===== src/rtl/qam16_demapper_if.sv =====
// Bus bundle for the QAM-16 demapper: decided-symbol input side and serial bit output side.
interface qam16_demapper_if #(
   parameter int width_in = 16
);
   logic signed [width_in-1:0] x_in;
   logic signed [width_in-1:0] y_in;
   logic                       sym_valid;
   logic                       bit_ready;
   logic                       bit_out;
   logic                       bit_valid;

   // Symbol side has no backpressure: one symbol per sym_valid cycle.
   // Bit side transfers on bit_valid && bit_ready; once bit_valid rises,
   // bit_out is held until accepted.
   modport master (
      output x_in, y_in, sym_valid, bit_ready,
      input  bit_out, bit_valid
   );

   modport slave (
      input  x_in, y_in, sym_valid, bit_ready,
      output bit_out, bit_valid
   );
endinterface


===== src/rtl/qam16_demapper.sv =====
// QAM-16 Gray demapper: slicer decisions -> 4-bit symbols -> FIFO -> MSB-first serial stream.
module qam16_demapper #(
   parameter int width_in   = 16,
   parameter int fifo_depth = 8
) (
   input  logic               clk,
   input  logic               rst_n,
   qam16_demapper_if.slave    bus,
   output logic [3:0]         sym_out,
   output logic               fifo_full,
   output logic               overflow,
   output logic               inv_sym,
   output logic [15:0]        sym_count,
   output logic               state_o
);

   localparam int AW = $clog2(fifo_depth);
   localparam int CW = AW + 1;

   localparam logic signed [width_in-1:0] LVL_N3    = width_in'(-12288);
   localparam logic signed [width_in-1:0] LVL_N1    = width_in'(-4096);
   localparam logic signed [width_in-1:0] LVL_P1    = width_in'(4096);
   localparam logic signed [width_in-1:0] LVL_P3    = width_in'(12288);
   localparam logic signed [width_in-1:0] OUTER_POS = width_in'(8192);
   localparam logic signed [width_in-1:0] OUTER_NEG = width_in'(-8192);

   typedef enum logic {S_IDLE, S_SHIFT} state_t;

   function automatic logic [1:0] axis_code(input logic signed [width_in-1:0] v);
      logic outer;
      outer = (v >= OUTER_POS) || (v < OUTER_NEG);
      if (v[width_in-1]) return outer ? 2'b00 : 2'b01;
      else               return outer ? 2'b10 : 2'b11;
   endfunction

   function automatic logic is_exact(input logic signed [width_in-1:0] v);
      return (v == LVL_N3) || (v == LVL_N1) || (v == LVL_P1) || (v == LVL_P3);
   endfunction

   logic [3:0]    mem_q [fifo_depth];
   logic [AW-1:0] wr_ptr_q, wr_ptr_d;
   logic [AW-1:0] rd_ptr_q, rd_ptr_d;
   logic [CW-1:0] count_q, count_d;
   logic [15:0]   sym_count_q, sym_count_d;
   logic          overflow_q, overflow_d;
   logic          inv_sym_q, inv_sym_d;

   state_t        state_q;
   logic [3:0]    shift_q;
   logic [1:0]    idx_q;
   logic          bit_out_q;
   logic          bit_valid_q;

   logic          empty, full, push, pop;
   logic [3:0]    sym_in, rd_data;

   assign empty   = (count_q == '0);
   assign full    = (count_q == CW'(fifo_depth));
   assign rd_data = mem_q[rd_ptr_q];
   assign sym_in  = {axis_code(bus.x_in), axis_code(bus.y_in)};

   // A pop frees a slot in the same cycle, so a full FIFO can still accept.
   assign pop  = !empty && ((state_q == S_IDLE) ||
                            (bit_valid_q && bus.bit_ready && (idx_q == 2'd3)));
   assign push = bus.sym_valid && (!full || pop);

   always_comb begin
      wr_ptr_d    = wr_ptr_q;
      rd_ptr_d    = rd_ptr_q;
      count_d     = count_q;
      sym_count_d = sym_count_q;
      overflow_d  = overflow_q;
      inv_sym_d   = inv_sym_q;
      if (push) begin
         wr_ptr_d    = wr_ptr_q + AW'(1);
         sym_count_d = sym_count_q + 16'd1;
      end
      if (pop) rd_ptr_d = rd_ptr_q + AW'(1);
      case ({push, pop})
         2'b10:   count_d = count_q + CW'(1);
         2'b01:   count_d = count_q - CW'(1);
         default: count_d = count_q;
      endcase
      if (bus.sym_valid && !push) overflow_d = 1'b1;
      if (bus.sym_valid && !(is_exact(bus.x_in) && is_exact(bus.y_in))) inv_sym_d = 1'b1;
   end

   always_ff @(posedge clk or negedge rst_n) begin
      if (!rst_n) begin
         wr_ptr_q    <= '0;
         rd_ptr_q    <= '0;
         count_q     <= '0;
         sym_count_q <= '0;
         overflow_q  <= 1'b0;
         inv_sym_q   <= 1'b0;
      end else begin
         wr_ptr_q    <= wr_ptr_d;
         rd_ptr_q    <= rd_ptr_d;
         count_q     <= count_d;
         sym_count_q <= sym_count_d;
         overflow_q  <= overflow_d;
         inv_sym_q   <= inv_sym_d;
      end
   end

   always_ff @(posedge clk) begin
      if (push) mem_q[wr_ptr_q] <= sym_in;
   end

   // Serializer: bit_out is pre-computed so it is valid the cycle bit_valid rises.
   always_ff @(posedge clk or negedge rst_n) begin
      if (!rst_n) begin
         state_q     <= S_IDLE;
         shift_q     <= 4'd0;
         idx_q       <= 2'd0;
         bit_out_q   <= 1'b0;
         bit_valid_q <= 1'b0;
      end else begin
         case (state_q)
            S_IDLE: begin
               if (!empty) begin
                  shift_q     <= rd_data;
                  idx_q       <= 2'd0;
                  bit_out_q   <= rd_data[3];
                  bit_valid_q <= 1'b1;
                  state_q     <= S_SHIFT;
               end
            end
            S_SHIFT: begin
               if (bus.bit_ready) begin
                  if (idx_q == 2'd3) begin
                     if (!empty) begin
                        shift_q   <= rd_data;
                        idx_q     <= 2'd0;
                        bit_out_q <= rd_data[3];
                     end else begin
                        bit_valid_q <= 1'b0;
                        bit_out_q   <= 1'b0;
                        state_q     <= S_IDLE;
                     end
                  end else begin
                     idx_q     <= idx_q + 2'd1;
                     bit_out_q <= shift_q[2'd2 - idx_q];
                  end
               end
            end
            default: begin
               state_q     <= S_IDLE;
               bit_valid_q <= 1'b0;
               bit_out_q   <= 1'b0;
            end
         endcase
      end
   end

   assign bus.bit_out   = bit_out_q;
   assign bus.bit_valid = bit_valid_q;
   assign sym_out       = shift_q;
   assign fifo_full     = full;
   assign overflow      = overflow_q;
   assign inv_sym       = inv_sym_q;
   assign sym_count     = sym_count_q;
   assign state_o       = (state_q == S_SHIFT);

endmodule


===== src/flat_wrapper.sv =====
// flat-port wrapper written by rule: the top's interface ports become plain ports
module qam16_demapper_flat 
#(
   parameter int width_in   = 16,
   parameter int fifo_depth = 8
)
  (clk, rst_n, sym_out, fifo_full, overflow, inv_sym, sym_count, state_o, bus_x_in, bus_y_in, bus_sym_valid, bus_bit_ready, bus_bit_out, bus_bit_valid);
  qam16_demapper_if #(.width_in(width_in)) bus_i ();
  input  logic clk;
  input  logic rst_n;
  output logic [3:0] sym_out;
  output logic fifo_full;
  output logic overflow;
  output logic inv_sym;
  output logic [15:0] sym_count;
  output logic state_o;
  input wire logic [$bits(bus_i.x_in)-1:0] bus_x_in;
  input wire logic [$bits(bus_i.y_in)-1:0] bus_y_in;
  input wire logic [$bits(bus_i.sym_valid)-1:0] bus_sym_valid;
  input wire logic [$bits(bus_i.bit_ready)-1:0] bus_bit_ready;
  output wire logic [$bits(bus_i.bit_out)-1:0] bus_bit_out;
  output wire logic [$bits(bus_i.bit_valid)-1:0] bus_bit_valid;
  assign bus_i.x_in = bus_x_in;
  assign bus_i.y_in = bus_y_in;
  assign bus_i.sym_valid = bus_sym_valid;
  assign bus_i.bit_ready = bus_bit_ready;
  assign bus_bit_out = bus_i.bit_out;
  assign bus_bit_valid = bus_i.bit_valid;
  qam16_demapper #(.width_in(width_in), .fifo_depth(fifo_depth)) u_core (.clk(clk), .rst_n(rst_n), .bus(bus_i), .sym_out(sym_out), .fifo_full(fifo_full), .overflow(overflow), .inv_sym(inv_sym), .sym_count(sym_count), .state_o(state_o));
endmodule

===== config.mk =====
export PLATFORM = ihp-sg13g2
export DESIGN_NAME = qam16_demapper_flat
export DESIGN_NICKNAME = d
export VERILOG_FILES = /design/src/rtl/qam16_demapper_if.sv /design/src/rtl/qam16_demapper.sv /design/src/flat_wrapper.sv
export SDC_FILE = /design/constraint.sdc
export NUM_CORES = 1
export LEC_CHECK = 0
export BUFFER_PORTS_ARGS = -buffer_cell sg13g2_buf_2
export CAP_MARGIN = 20
export CORE_ASPECT_RATIO = 0.9
export CORE_MARGIN = 20
export CORE_UTILIZATION = 56
export CTS_CLUSTER_SIZE = 8
export DETAILED_ROUTE_END_ITERATION = 8
export PLACE_DENSITY = 0.81
export SETUP_SLACK_MARGIN = 0.2
export SYNTH_ARGS = -nofsm -noshare
export SYNTH_HDL_FRONTEND = slang
export SYNTH_SLANG_ARGS = --single-unit

===== constraint.sdc =====
create_clock -name clk -period 1.4 [get_ports clk]
set_input_delay 0.14 -clock clk [delete_from_list [all_inputs] [get_ports clk]]
set_output_delay 0.14 -clock clk [all_outputs]
set_load 0.02 [all_outputs]

==> key figures, run 1 <==
Final layout
  – Finished Layout Cells: 469
  – Fin util: between 70% and 80%
  – Area occupied by multi-input gates: 2518 um^2
  – Area growth, synth to finish: 25.67%
  – Nets: 492
  – Share of layout cells above drive strength 1: a little under a quarter
  – Fill cell count: 406
  – Register area: about 3400 um^2
  – Ant diodes: 0

Timing
  – Final Setup Violations: 0
  – Max-fanout violation count: 1
  – Final Skew: 0.006520 ns
  – Crit share post-route: slightly below 90%
  – Fmax: 0.8226 GHz
  – Rel. slew slack: 84.07%
  – Slew Limit Fails: 0
  – Final min period: ~1.2 ns
  – RSZ-0062 raised after global routing: yes
  – Worst-Margin Slew: 0.3994 ns
  – Final hold vios: 0
  – Hold Slack: 0.01935 ns
  – Final setup TNS: 0 ns

Power
  – Pwr per Cell Area: 980.2 nW/um^2
  – Leakage power: 228.8 nW
  – Worst vdd ir: 0.008346 V

GRT
  – Largest net degree at the start of global routing: 17
  – GRT busiest layer: Metal2
  – Global-route wire length before repair: about 17 mm
  – Vias in the first global route: between 2k and 3k
  – Initial antenna violation count: 0
  – GRT Total Usage: 7.370%
  – GR Util Metal2: 17.34%
  – GRT Residual Overflow: 0
  – Metal4 usage: 0.06478%
  – Global Route Metal3 Usage: 12.53%

Run status
  – Status: finished, violations left
  – Failing checks: fanout limit

Synth
  – Largest family of logic cells by synthesized area: simple AND/OR/NAND/NOR gates
  – Simple-gate share of the synthesized area: 16.48%
  – Syn_area_per_cell: 20.06 um^2
  – Post-synthesis sequential element count: ~70
  – Library cells used by synthesis: 33
  – Synth Warn #: 1
  – Synth top cells by count: dfrbpq_1 (69), nand2_1 (38), o21ai_1 (25)
  – Count leader, synth: dfrbpq_1
  – Post-synthesis mux area share: between 10 and 15%
  – Share of the synthesized area in the top cell type: 54.71%
  – Yosys top cell by area: dfrbpq_1
  – Sequential element share of the synthesized area: 54.71%
  – Ys flop type: dfrbpq_1
  – Xor and xnor area share after synthesis: 6.344%
  – Main area contributors after synthesis: dfrbpq_1 (55%), mux2_1 (6.2%), mux4_1 (4.9%)
  – Mapped Area: 6178 um^2
  – Gate count of the mapped netlist: 308
  – Compound-cell area share of the yosys netlist: around 6.6%

Clocking
  – Skew-Pair Late Insertion Delay: 0.33 ns
  – CTS clk-pin slew, worst paths: ~0.030 ns
  – CTS tree: built
  – Clock Sinks: 69
  – CTS max path bufs: 2
  – H-tree levels: 4
  – Hold-fix buffers, CTS: 0
  – Clk root buf: buf_4
  – Cts bufs inserted: 17

Placement
  – Placed insts: 410
  – Port-buffer cells: 61
  – Detailed Place HPWL: 7.989 mm
  – GPL Wtd Cong: 0.5915

Die
  – Row count: 25
  – Core ar.: between 10000 and 15000 um^2
  – DIE HEIGHT: around 140 um
  – I/O pin cnt: 62
  – Tap Count: 0
  – Die W: 150.7 um
  – Initial core utilization: 59.22%
  – Die Footprint: 21050 um^2

Setup path
  – Start point of the critical path: u_core.count_q[2]
  – Critical Path RT: 1.61 ns
  – Arr. time, crit path: around 1.4 ns
  – Crit Path Max Fanout: 6
  – R2r startpoint: u_core.count_q[2]
  – R2R depth: 7
  – Worst R2R End: u_core.mem_q[2][2]
  – Crit path capture type: flip-flop
  – Crit Path Class: reg -> reg
  – Worst setup SP type: flip-flop
  – Reg2Reg Setup Slack: roughly 0.18 ns

Route
  – Pre-Repair DR Iteration Count: 4
  – Via count: 2792
  – Starting DRT DRC Count: 222
  – Vias per std cell: 5.953
  – Drt wl/cell: 24.95 um
  – Final antenna-violating net count: 0
  – Final WL: 11.70 mm
  – DRC Markers: 0

Min path
  – Hold path cells: 2
  – Worst hold path class: in -> reg
  – Worst Hold Endpoint: u_core.mem_q[5][1]
  – Hold path startpoint: bus_y_in[15]

Flow run
  – Max Cap Violations: 0
cell type report:
type	count	share of cell area [%]
Clock buffer	21	5.422
Inverter	7	0.4908
Clock inverter	11	0.7712
Timing Repair Buffer	120	14.21
Sequential cell	69	43.68
Tie cell	32	2.991
Multi-Input combinational cell	209	32.44
placed cells by master, fill, tap and decap left out, drive strengths merged:
master | synthesis | final
nor4 | 8 | 8
a221oi | 1 | 1
o21ai | 25 | 25
and2 | 6 | 6
or3 | 2 | 2
nand4 | 12 | 12
tiehi | 1 | 32
nand2b | 1 | 1
nor3 | 2 | 2
nor2b | 6 | 6
dfrbpq | 69 | 69
or4 | 1 | 1
inv | 7 | 18
xnor2 | 21 | 21
buf | 22 | 141
nand3b | 1 | 1
nand3 | 18 | 18
and3 | 1 | 1
nand2 | 38 | 38
nor2 | 6 | 6
a21oi | 10 | 10
and4 | 4 | 4
mux2 | 21 | 21
a21o | 3 | 3
mux4 | 8 | 8
xor2 | 6 | 6
or2 | 5 | 5
a22oi | 3 | 3
layer usage:
layer   vias up  routed length [um]
Metal4        0                 407
Metal2     1296                6007
Metal1     1427                   -
Metal5        -                   0
Metal3       69                5286
power breakdown:
part	switching, mW	internal (mW)	total [mW]
sequential	0.404	3.75	4.15
combinational	0.915	1.06	1.98
clock	0.566	0.915	1.48
total	1.88	5.73	7.61
registers in the layout, indices dropped and copies added (netlist names):
signal	count
u_core.mem_q	32
u_core.sym_count	16
u_core.count_q	4
u_core.sym_out	4
u_core.rd_ptr_q	3
u_core.wr_ptr_q	3
u_core.idx_q	2
u_core.bus.bit_out	1
u_core.bus.bit_valid	1
u_core.inv_sym	1
u_core.overflow	1
u_core.state_o	1
metrics by stage:
| stage | instance area [um^2] | total power [mW] | setup slack [ns] |
|---|---|---|---|
| global route | 7764 | 7.973 | 0.1171 |
| detailed placement | 6971 | 5.957 | 0.1327 |
| floorplan | 6425 | 5.487 | 0.2093 |
| finish | 7764 | 7.610 | 0.1844 |
| CTS | 7515 | 7.480 | 0.1701 |
| global placement | 6971 | 5.888 | 0.1629 |
critical path: stages (launching register included):
cell and delay, ns:
dfrbpq_1 0.19, nor3_2 0.12, nand4_1 0.20, buf_8 0.14, buf_8 0.08, nand3_1 0.07
buf_4 0.13, mux2_1 0.16
kinds of logic (layout without fill, tap and decap cells):
| group | after synthesis | after routing |
|---|---|---|
| simple gates | 111 | 111 |
| flops | 69 | 69 |
| compound gates | 42 | 42 |
| mux | 29 | 29 |
| buf+inv | 29 | 159 |
| xor+xnor | 27 | 27 |
| other cells | 1 | 32 |
repair_timing:
item                                    4_1_cts  5_1_grt
pin swaps                                     5        8
cloned                                        0        0
gates resized for setup                       7       15
endpoints found under the setup margin       29       44
setup buffers                                 6       21
worst max path at each step:
stage | end | slack (ns) | depth (start not counted)
2_1_floorplan | u_core.sym_count[12] | 0.21 | 6
3_3_place_gp | u_core.sym_count[15] | 0.16 | 7
3_5_place_dp | u_core.sym_count[2] | 0.13 | 8
4_1_cts | u_core.mem_q[4][0] | 0.17 | 7
5_1_grt | u_core.mem_q[2][2] | 0.12 | 7
6_report | u_core.mem_q[2][2] | 0.18 | 7
(Power assumes the default switching activity.)
==> inputs of run 2 (changes only) <==
==> constraint.sdc (replaced) <==
create_clock -name clk -period 1.4 [get_ports clk]
set_input_delay 0.14 -clock clk [delete_from_list [all_inputs] [get_ports clk]]
set_output_delay 0.14 -clock clk [all_outputs]
set_load 0.05 [all_outputs]
==> run 2 against run 1 <==
  * The flow still finishes with violations (fanout limit)
  * Maximum frequency increased by 2.9%
  * Setup slack improved by 0.034 ns
  * Clock skew fell by 0.0023 ns
  * Critical path depth shrank 2
  * Global-route usage up 0.21 points
  * Critical path type unchanged
  * Highest routed layer unchanged
  * Sequential share of layout area rose by 0.74 points
  * Final cell count is 1.5% lower
  * Sequential power hardly changed
  * Wire length decreased by 1.7%
==> key figures, run 2 (same netlist as run 1, synthesis figures left out) <==
Run status
  – Status: finished, violations left
  – Failing checks: fanout limit

Die
  – DIE HEIGHT: 139.6 um
  – Core ar.: roughly 10000 um^2
  – Row count: 25
  – Tap Count: 0
  – I/O pin cnt: 62
  – Die W: ~150 um
  – Die Footprint: 21050 um^2
  – Initial core utilization: 59.22%

Setup path
  – Crit Path Max Fanout: 7
  – Crit-path max cell delay: 0.23 ns
  – Crit Path Class: reg -> reg
  – Crit-path slowest cell: and4_2
  – Crit path capture type: flip-flop
  – Arr. time, crit path: 1.40 ns
  – CP cell instances: and4_2 -> and4_1 -> and4_2 -> nand4_1 -> xnor2_1
  – Most used cell along the critical path: and4_2
  – Critical Path RT: around 1.6 ns
  – Worst setup SP type: flip-flop

Timing
  – Final min period: 1.181 ns
  – Final Setup Violations: 0
  – Hold Slack: 0.008975 ns
  – Crit share post-route: 84.37%
  – Setup ws final: between 0.2 and 0.25 ns
  – Rel. slew slack: a little over four fifths
  – Final hold vios: 0
  – Final Skew: 0.004199 ns
  – Worst-Margin Slew: 0.4189 ns
  – Final setup TNS: 0 ns
  – Max-fanout violation count: 1
  – RSZ-0062 raised after global routing: yes
  – Fmax: around 0.85 GHz
  – Slew Limit Fails: 0

Route
  – DRC Markers: 0
  – Final antenna-violating net count: 0
  – Metal2 Wirelength: 6.215 mm
  – Metal4 wire len: between 300 and 400 um
  – Starting DRT DRC Count: 170
  – Drt wl/cell: 24.89 um
  – Final WL: 11.50 mm
  – Via count: around 2.7k
  – Vias per std cell: 5.868
  – Pre-Repair DR Iteration Count: 4
  – Routed wl Metal3: 4.924 mm

Final layout
  – Area growth, synth to finish: 23.70%
  – Ant diodes: 0
  – Fin util: 73.25%
  – Area occupied by multi-input gates: ~2500 um^2
  – Register area: 3395 um^2
  – Flip-flop count of the largest register after layout: 32
  – Most common cell after layout, fill and taps aside: buf_2
  – Share of layout cells above drive strength 1: a little under a quarter
  – Highest-count cells in the layout ignoring fill and taps: buf_2 (70), dfrbpq_1 (61), buf_1 (44), nand2_1 (37), tiehi (32)
  – Fill cell count: roughly 430
  – Biggest register: u_core.mem_q
  – Nets: between 400 and 500

GRT
  – Vias in the first global route: 2730
  – GRT Total Usage: 7.576%
  – Global-route wire length before repair: approximately 18 mm
  – Initial antenna violation count: 0
  – GRT Residual Overflow: 0
  – Largest net degree at the start of global routing: 17

Clocking
  – Clk root buf: buf_4
  – CTS clk-pin slew, worst paths: 0.03 ns
  – CTS max path bufs: 2
  – H-tree levels: 4
  – Clock Sinks: 69
  – Cts bufs inserted: 17
  – Hold-fix buffers, CTS: 0
  – CTS tree: built
  – Skew-Pair Late Insertion Delay: 0.34 ns

Power
  – Tot Pwr: 7.774 mW
  – Worst vdd ir: 0.01297 V
  – Leakage power: 232.3 nW
  – Pwr per Cell Area: 1017 nW/um^2

Flow run
  – Max Cap Violations: 0

Placement
  – GPL Wtd Cong: 0.6079
  – Detailed Place HPWL: ~8.6 mm
  – Worst slack, placed: 0.1315 ns
  – Port-buffer cells: slightly above 60

Min path
  – Worst hold path class: in -> reg
==> run 2: worst paths after layout <==
path | from | to | slack, ns | cells past startpoint
min in group asynchronous | rst_n | u_core.count_q[1] | 0.03 | 1
min | bus_y_in[15] | u_core.mem_q[4][1] | 0.009 | 2
max | u_core.sym_count[2] | u_core.sym_count[12] | 0.22 | 5
max in group asynchronous | rst_n | u_core.inv_sym | 0.92 | 3
min reg2reg | u_core.mem_q[1][3] | u_core.mem_q[1][3] | 0.28 | 2
max reg2reg | u_core.sym_count[2] | u_core.sym_count[12] | 0.22 | 5
==> run 2: worst max-delay path, delay by kind of cell (launching register included) <==
kind,cells,cell delay [ns]
simple gates,4,0.73
flops,1,0.20
xor+xnor,1,0.12
==> run 2: area by class of cell <==
type                    instances  share of cell area [%]
repair buffers                113                   12.80
multi-input cells             209                   32.95
tie cells                      32                   3.039
flip-flops and latches         69                   44.42
clock inverters                11                  0.7835
inverters                       7                  0.4986
clock buffers                  21                   5.508
==> run 2: repair_timing <==
item	4_1_cts	5_1_grt
endpoints found under the setup margin	16	43
resized for setup	5	10
setup buffers	4	12
pin swaps	3	10
gates cloned	0	0
==> run 2: metal layers <==
| layer | share of wire, % | vias up | GRT usage (%) |
|---|---|---|---|
| Metal5 | 0 | - | 0 |
| Metal4 | 3.1 | 0 | 0 |
| Metal3 | 43 | 74 | 11.88 |
| Metal2 | 54 | 1222 | 19.15 |
| Metal1 | - | 1415 | - |
==> run 2: per-stage QoR <==
step	std cells	cell area (um^2)
4_1_cts	450	7519
5_1_grt	462	7642
6_report	462	7642
3_3_place_gp	414	7000
2_1_floorplan	339	6427
3_5_place_dp	414	7000
==> run 2: where the power goes <==
part | internal (mW) | switching (mW)
sequential | 3.75 | 0.402
clock | 0.916 | 0.558
combinational | 1.03 | 1.11
==> inputs of run 3 (changes only) <==
--- a/config.mk
+++ b/config.mk
@@ -5,6 +5,7 @@
 export SDC_FILE = /design/constraint.sdc
 export NUM_CORES = 1
 export LEC_CHECK = 0
+export ABC_AREA = 1
 export BUFFER_PORTS_ARGS = -buffer_cell sg13g2_buf_2
 export CAP_MARGIN = 20
 export CORE_ASPECT_RATIO = 0.9
@@ -12,7 +13,7 @@
 export CORE_UTILIZATION = 56
 export CTS_CLUSTER_SIZE = 8
 export DETAILED_ROUTE_END_ITERATION = 8
-export PLACE_DENSITY = 0.81
+export PLACE_DENSITY = 0.82
 export SETUP_SLACK_MARGIN = 0.2
 export SYNTH_ARGS = -nofsm -noshare
 export SYNTH_HDL_FRONTEND = slang
==> constraint.sdc (replaced) <==
create_clock -name clk -period 1.1 [get_ports clk]
set_input_delay 0.11 -clock clk [delete_from_list [all_inputs] [get_ports clk]]
set_output_delay 0.11 -clock clk [all_outputs]
set_load 0.05 [all_outputs]
==> run 3 against run 2 <==
  * The flow finishes with violations (fanout limit, setup timing)
  * Die area down 0.83%
  * Final cell count grew 29%
  * Register-to-register slack worse by 0.48 ns
  * Synthesized cell count increased by 16%
  * Setup slack worse by 0.48 ns
  * Core utilization rose by 11 points
==> key figures, run 3 <==
Final layout
  – Design area: 8774 um^2
  – Ant diodes: 0
  – Biggest register: u_core.mem_q
  – Area growth, synth to finish: 43.67%
  – Fill cell count: roughly 340
  – Flip-flop count of the largest register after layout: 32
  – Highest-count cells in the layout ignoring fill and taps: buf_1 (87), buf_2 (78), dfrbpq_1 (56), inv_1 (43), o21ai_1 (34)
  – Most common cell after layout, fill and taps aside: buf_1
  – Share of layout cells above drive strength 1: 32.55%
  – Nets: 620

Route
  – Metal2 Wirelength: 8.553 mm
  – Vias per std cell: 6.169
  – Starting DRT DRC Count: 475
  – Routed wl Metal3: 6.323 mm
  – Via count: 3677
  – Metal4 wire len: 2.424 mm
  – Drt wl/cell: around 29 um
  – Final WL: 17.31 mm
  – DRC Markers: 0
  – Final antenna-violating net count: 0
  – DR top layer: Metal5
  – Pre-Repair DR Iteration Count: 5

Die
  – Die W: between 150 and 200 um
  – Row count: 25
  – Core ar.: around 10000 um^2
  – I/O pin cnt: 62
  – Die Footprint: approximately 21000 um^2
  – DIE HEIGHT: 139.1 um
  – Initial core utilization: roughly 59%
  – Tap Count: 0

Timing
  – Slew Limit Fails: 0
  – Fmax: around 0.74 GHz
  – Final setup TNS: -10.40 ns
  – Final Setup Violations: 60
  – RSZ-0062 raised after global routing: yes
  – Crit share post-route: 123.4%
  – Worst-Margin Slew: 0.2463 ns
  – Final Skew: a little under 0.01 ns
  – Hold Slack: 0.01380 ns
  – Rel. slew slack: 90.18%
  – Final hold vios: 0
  – Final min period: 1.358 ns
  – Max-fanout violation count: 1
  – Setup ws final: -0.2577 ns

Clocking
  – Skew-Pair Late Insertion Delay: 0.34 ns
  – Clk root buf: buf_4
  – Cts bufs inserted: 17
  – CTS clk-pin slew, worst paths: roughly 0.030 ns
  – Clock Sinks: 69
  – CTS max path bufs: 2
  – H-tree levels: 4
  – CTS tree: built

Setup path
  – Crit-path leading delay family: simple AND/OR/NAND/NOR gates
  – Critical Path RT: 1.32 ns
  – Crit-path max cell delay: 0.20 ns
  – Worst path bufs/invs: 3
  – Worst setup SP type: flip-flop
  – Crit Path Class: reg -> reg
  – Most used cell along the critical path: nand2_2
  – Crit-path slowest cell: mux2_1
  – Arr. time, crit path: 1.57 ns
  – CP cell instances: nand2_2 -> nand2_2 -> nand3_1 -> buf_1 -> nand2_2 -> nand2_2 -> nor2_2 -> inv_2 -> nor2_2 -> inv_2 -> nor2_2 -> mux2_1
  – Crit path capture type: flip-flop
  – Crit Path Max Fanout: 5

Power
  – Worst vdd ir: about 0.024 V
  – Pwr per Cell Area: 1281 nW/um^2
  – Tot Pwr: 11.24 mW
  – Leakage power: 184.7 nW

Placement
  – Port-buffer cells: 61
  – Post-DP Area: 7363 um^2
  – Detailed Place HPWL: around 9.3 mm
  – Worst slack, placed: -0.1880 ns
  – GPL Wtd Cong: about 0.61

Synth
  – Mapped Area: ~6100 um^2
  – Synth top cells by count: dfrbpq_1 (69), inv_1 (38), nand2_1 (38)
  – Syn_area_per_cell: 17.11 um^2
  – Post-synthesis sequential element count: 69
  – Sequential element share of the synthesized area: 55.35%
  – Main area contributors after synthesis: dfrbpq_1 (55%), xnor2_1 (5.2%), o21ai_1 (5.1%)
  – Gate count of the mapped netlist: 357
  – Count leader, synth: dfrbpq_1
  – Library cells used by synthesis: 31
  – Ys flop type: dfrbpq_1
  – Yosys top cell by area: dfrbpq_1
  – Share of the synthesized area in the top cell type: 55.35%
  – Synth Warn #: 1

Run status
  – Failing checks: fanout limit, setup timing
  – Status: finished, violations left

GRT
  – Vias in the first global route: 3208
  – GRT Residual Overflow: 0
  – Largest net degree at the start of global routing: 17
  – Global-route wire length before repair: between 20 and 25 mm
  – Initial antenna violation count: 0
  – GRT Total Usage: 9.521%

Min path
  – Worst hold path class: in -> async

Flow run
  – Max Cap Violations: 0
==> run 3: kinds of logic (layout without fill, tap and decap cells) <==
| family | count (synthesis) | count (layout) | share of synthesized area (%) |
|---|---|---|---|
| AO/OA/AOI/OAI | 65 | 65 | 10.01 |
| other | 1 | 32 | 0.1188 |
| multiplexers | 12 | 12 | 3.565 |
| flip-flops | 69 | 69 | 55.35 |
| AND/OR/NAND/NOR | 136 | 136 | 19.76 |
| XOR/XNOR | 25 | 25 | 5.942 |
| buffers and inverters | 49 | 257 | 5.259 |
==> run 3: routing by layer <==
metal / track usage (%) / vias up
Metal2: 25.30 / 1703
Metal4: 0.4348 / 6
Metal3: 13.61 / 289
Metal1: - / 1679
Metal5: 0 / -
==> run 3: where the power goes <==
part / switching, mW / internal [mW]
Combinational: 2.28 / 1.79
Sequential: 0.488 / 4.74
Clock: 0.777 / 1.16
==> run 3: layout make-up <==
class | instances | area (um^2) | share of cell area (%)
clock buffer | 20 | 413.7 | 4.715
clock inverter | 11 | 59.88 | 0.6824
inverter | 40 | 250.4 | 2.854
multi-input combinational | 238 | 2556 | 29.14
sequential | 69 | 3404 | 38.79
tie | 32 | 232.2 | 2.647
timing repair buffer | 186 | 1858 | 21.17
==> run 3: worst paths after layout <==
check	slack, ns	from	to	cells past startpoint
setup / recovery	-0.26	u_core.idx_q[1]	u_core.mem_q[7][0]	12
hold / removal	0.01	rst_n	u_core.sym_count[12]	1
setup reg to reg	-0.26	u_core.idx_q[1]	u_core.mem_q[7][0]	12
hold reg to reg	0.28	u_core.sym_count[15]	u_core.sym_count[15]	1
max in group asynchronous	0.80	rst_n	u_core.count_q[0]	2
min in group clk	0.06	bus_sym_valid	u_core.overflow	3
==> run 3: timing repair <==
item / 4_1_cts / 5_1_grt
pin swaps: 21 / 31
hold endpoints to repair: 2 / 0
setup buffers: 29 / 27
setup endpoints to repair: 70 / 79
hold buffers: 2 / 0
gates resized for setup: 54 / 50
==> run 3: per-stage QoR <==
step	std cells	utilization (%)
6_report	596	84.47
3_5_place_dp	507	70.88
2_1_floorplan	388	-
4_1_cts	569	79.93
3_3_place_gp	507	70.88
5_1_grt	596	84.47
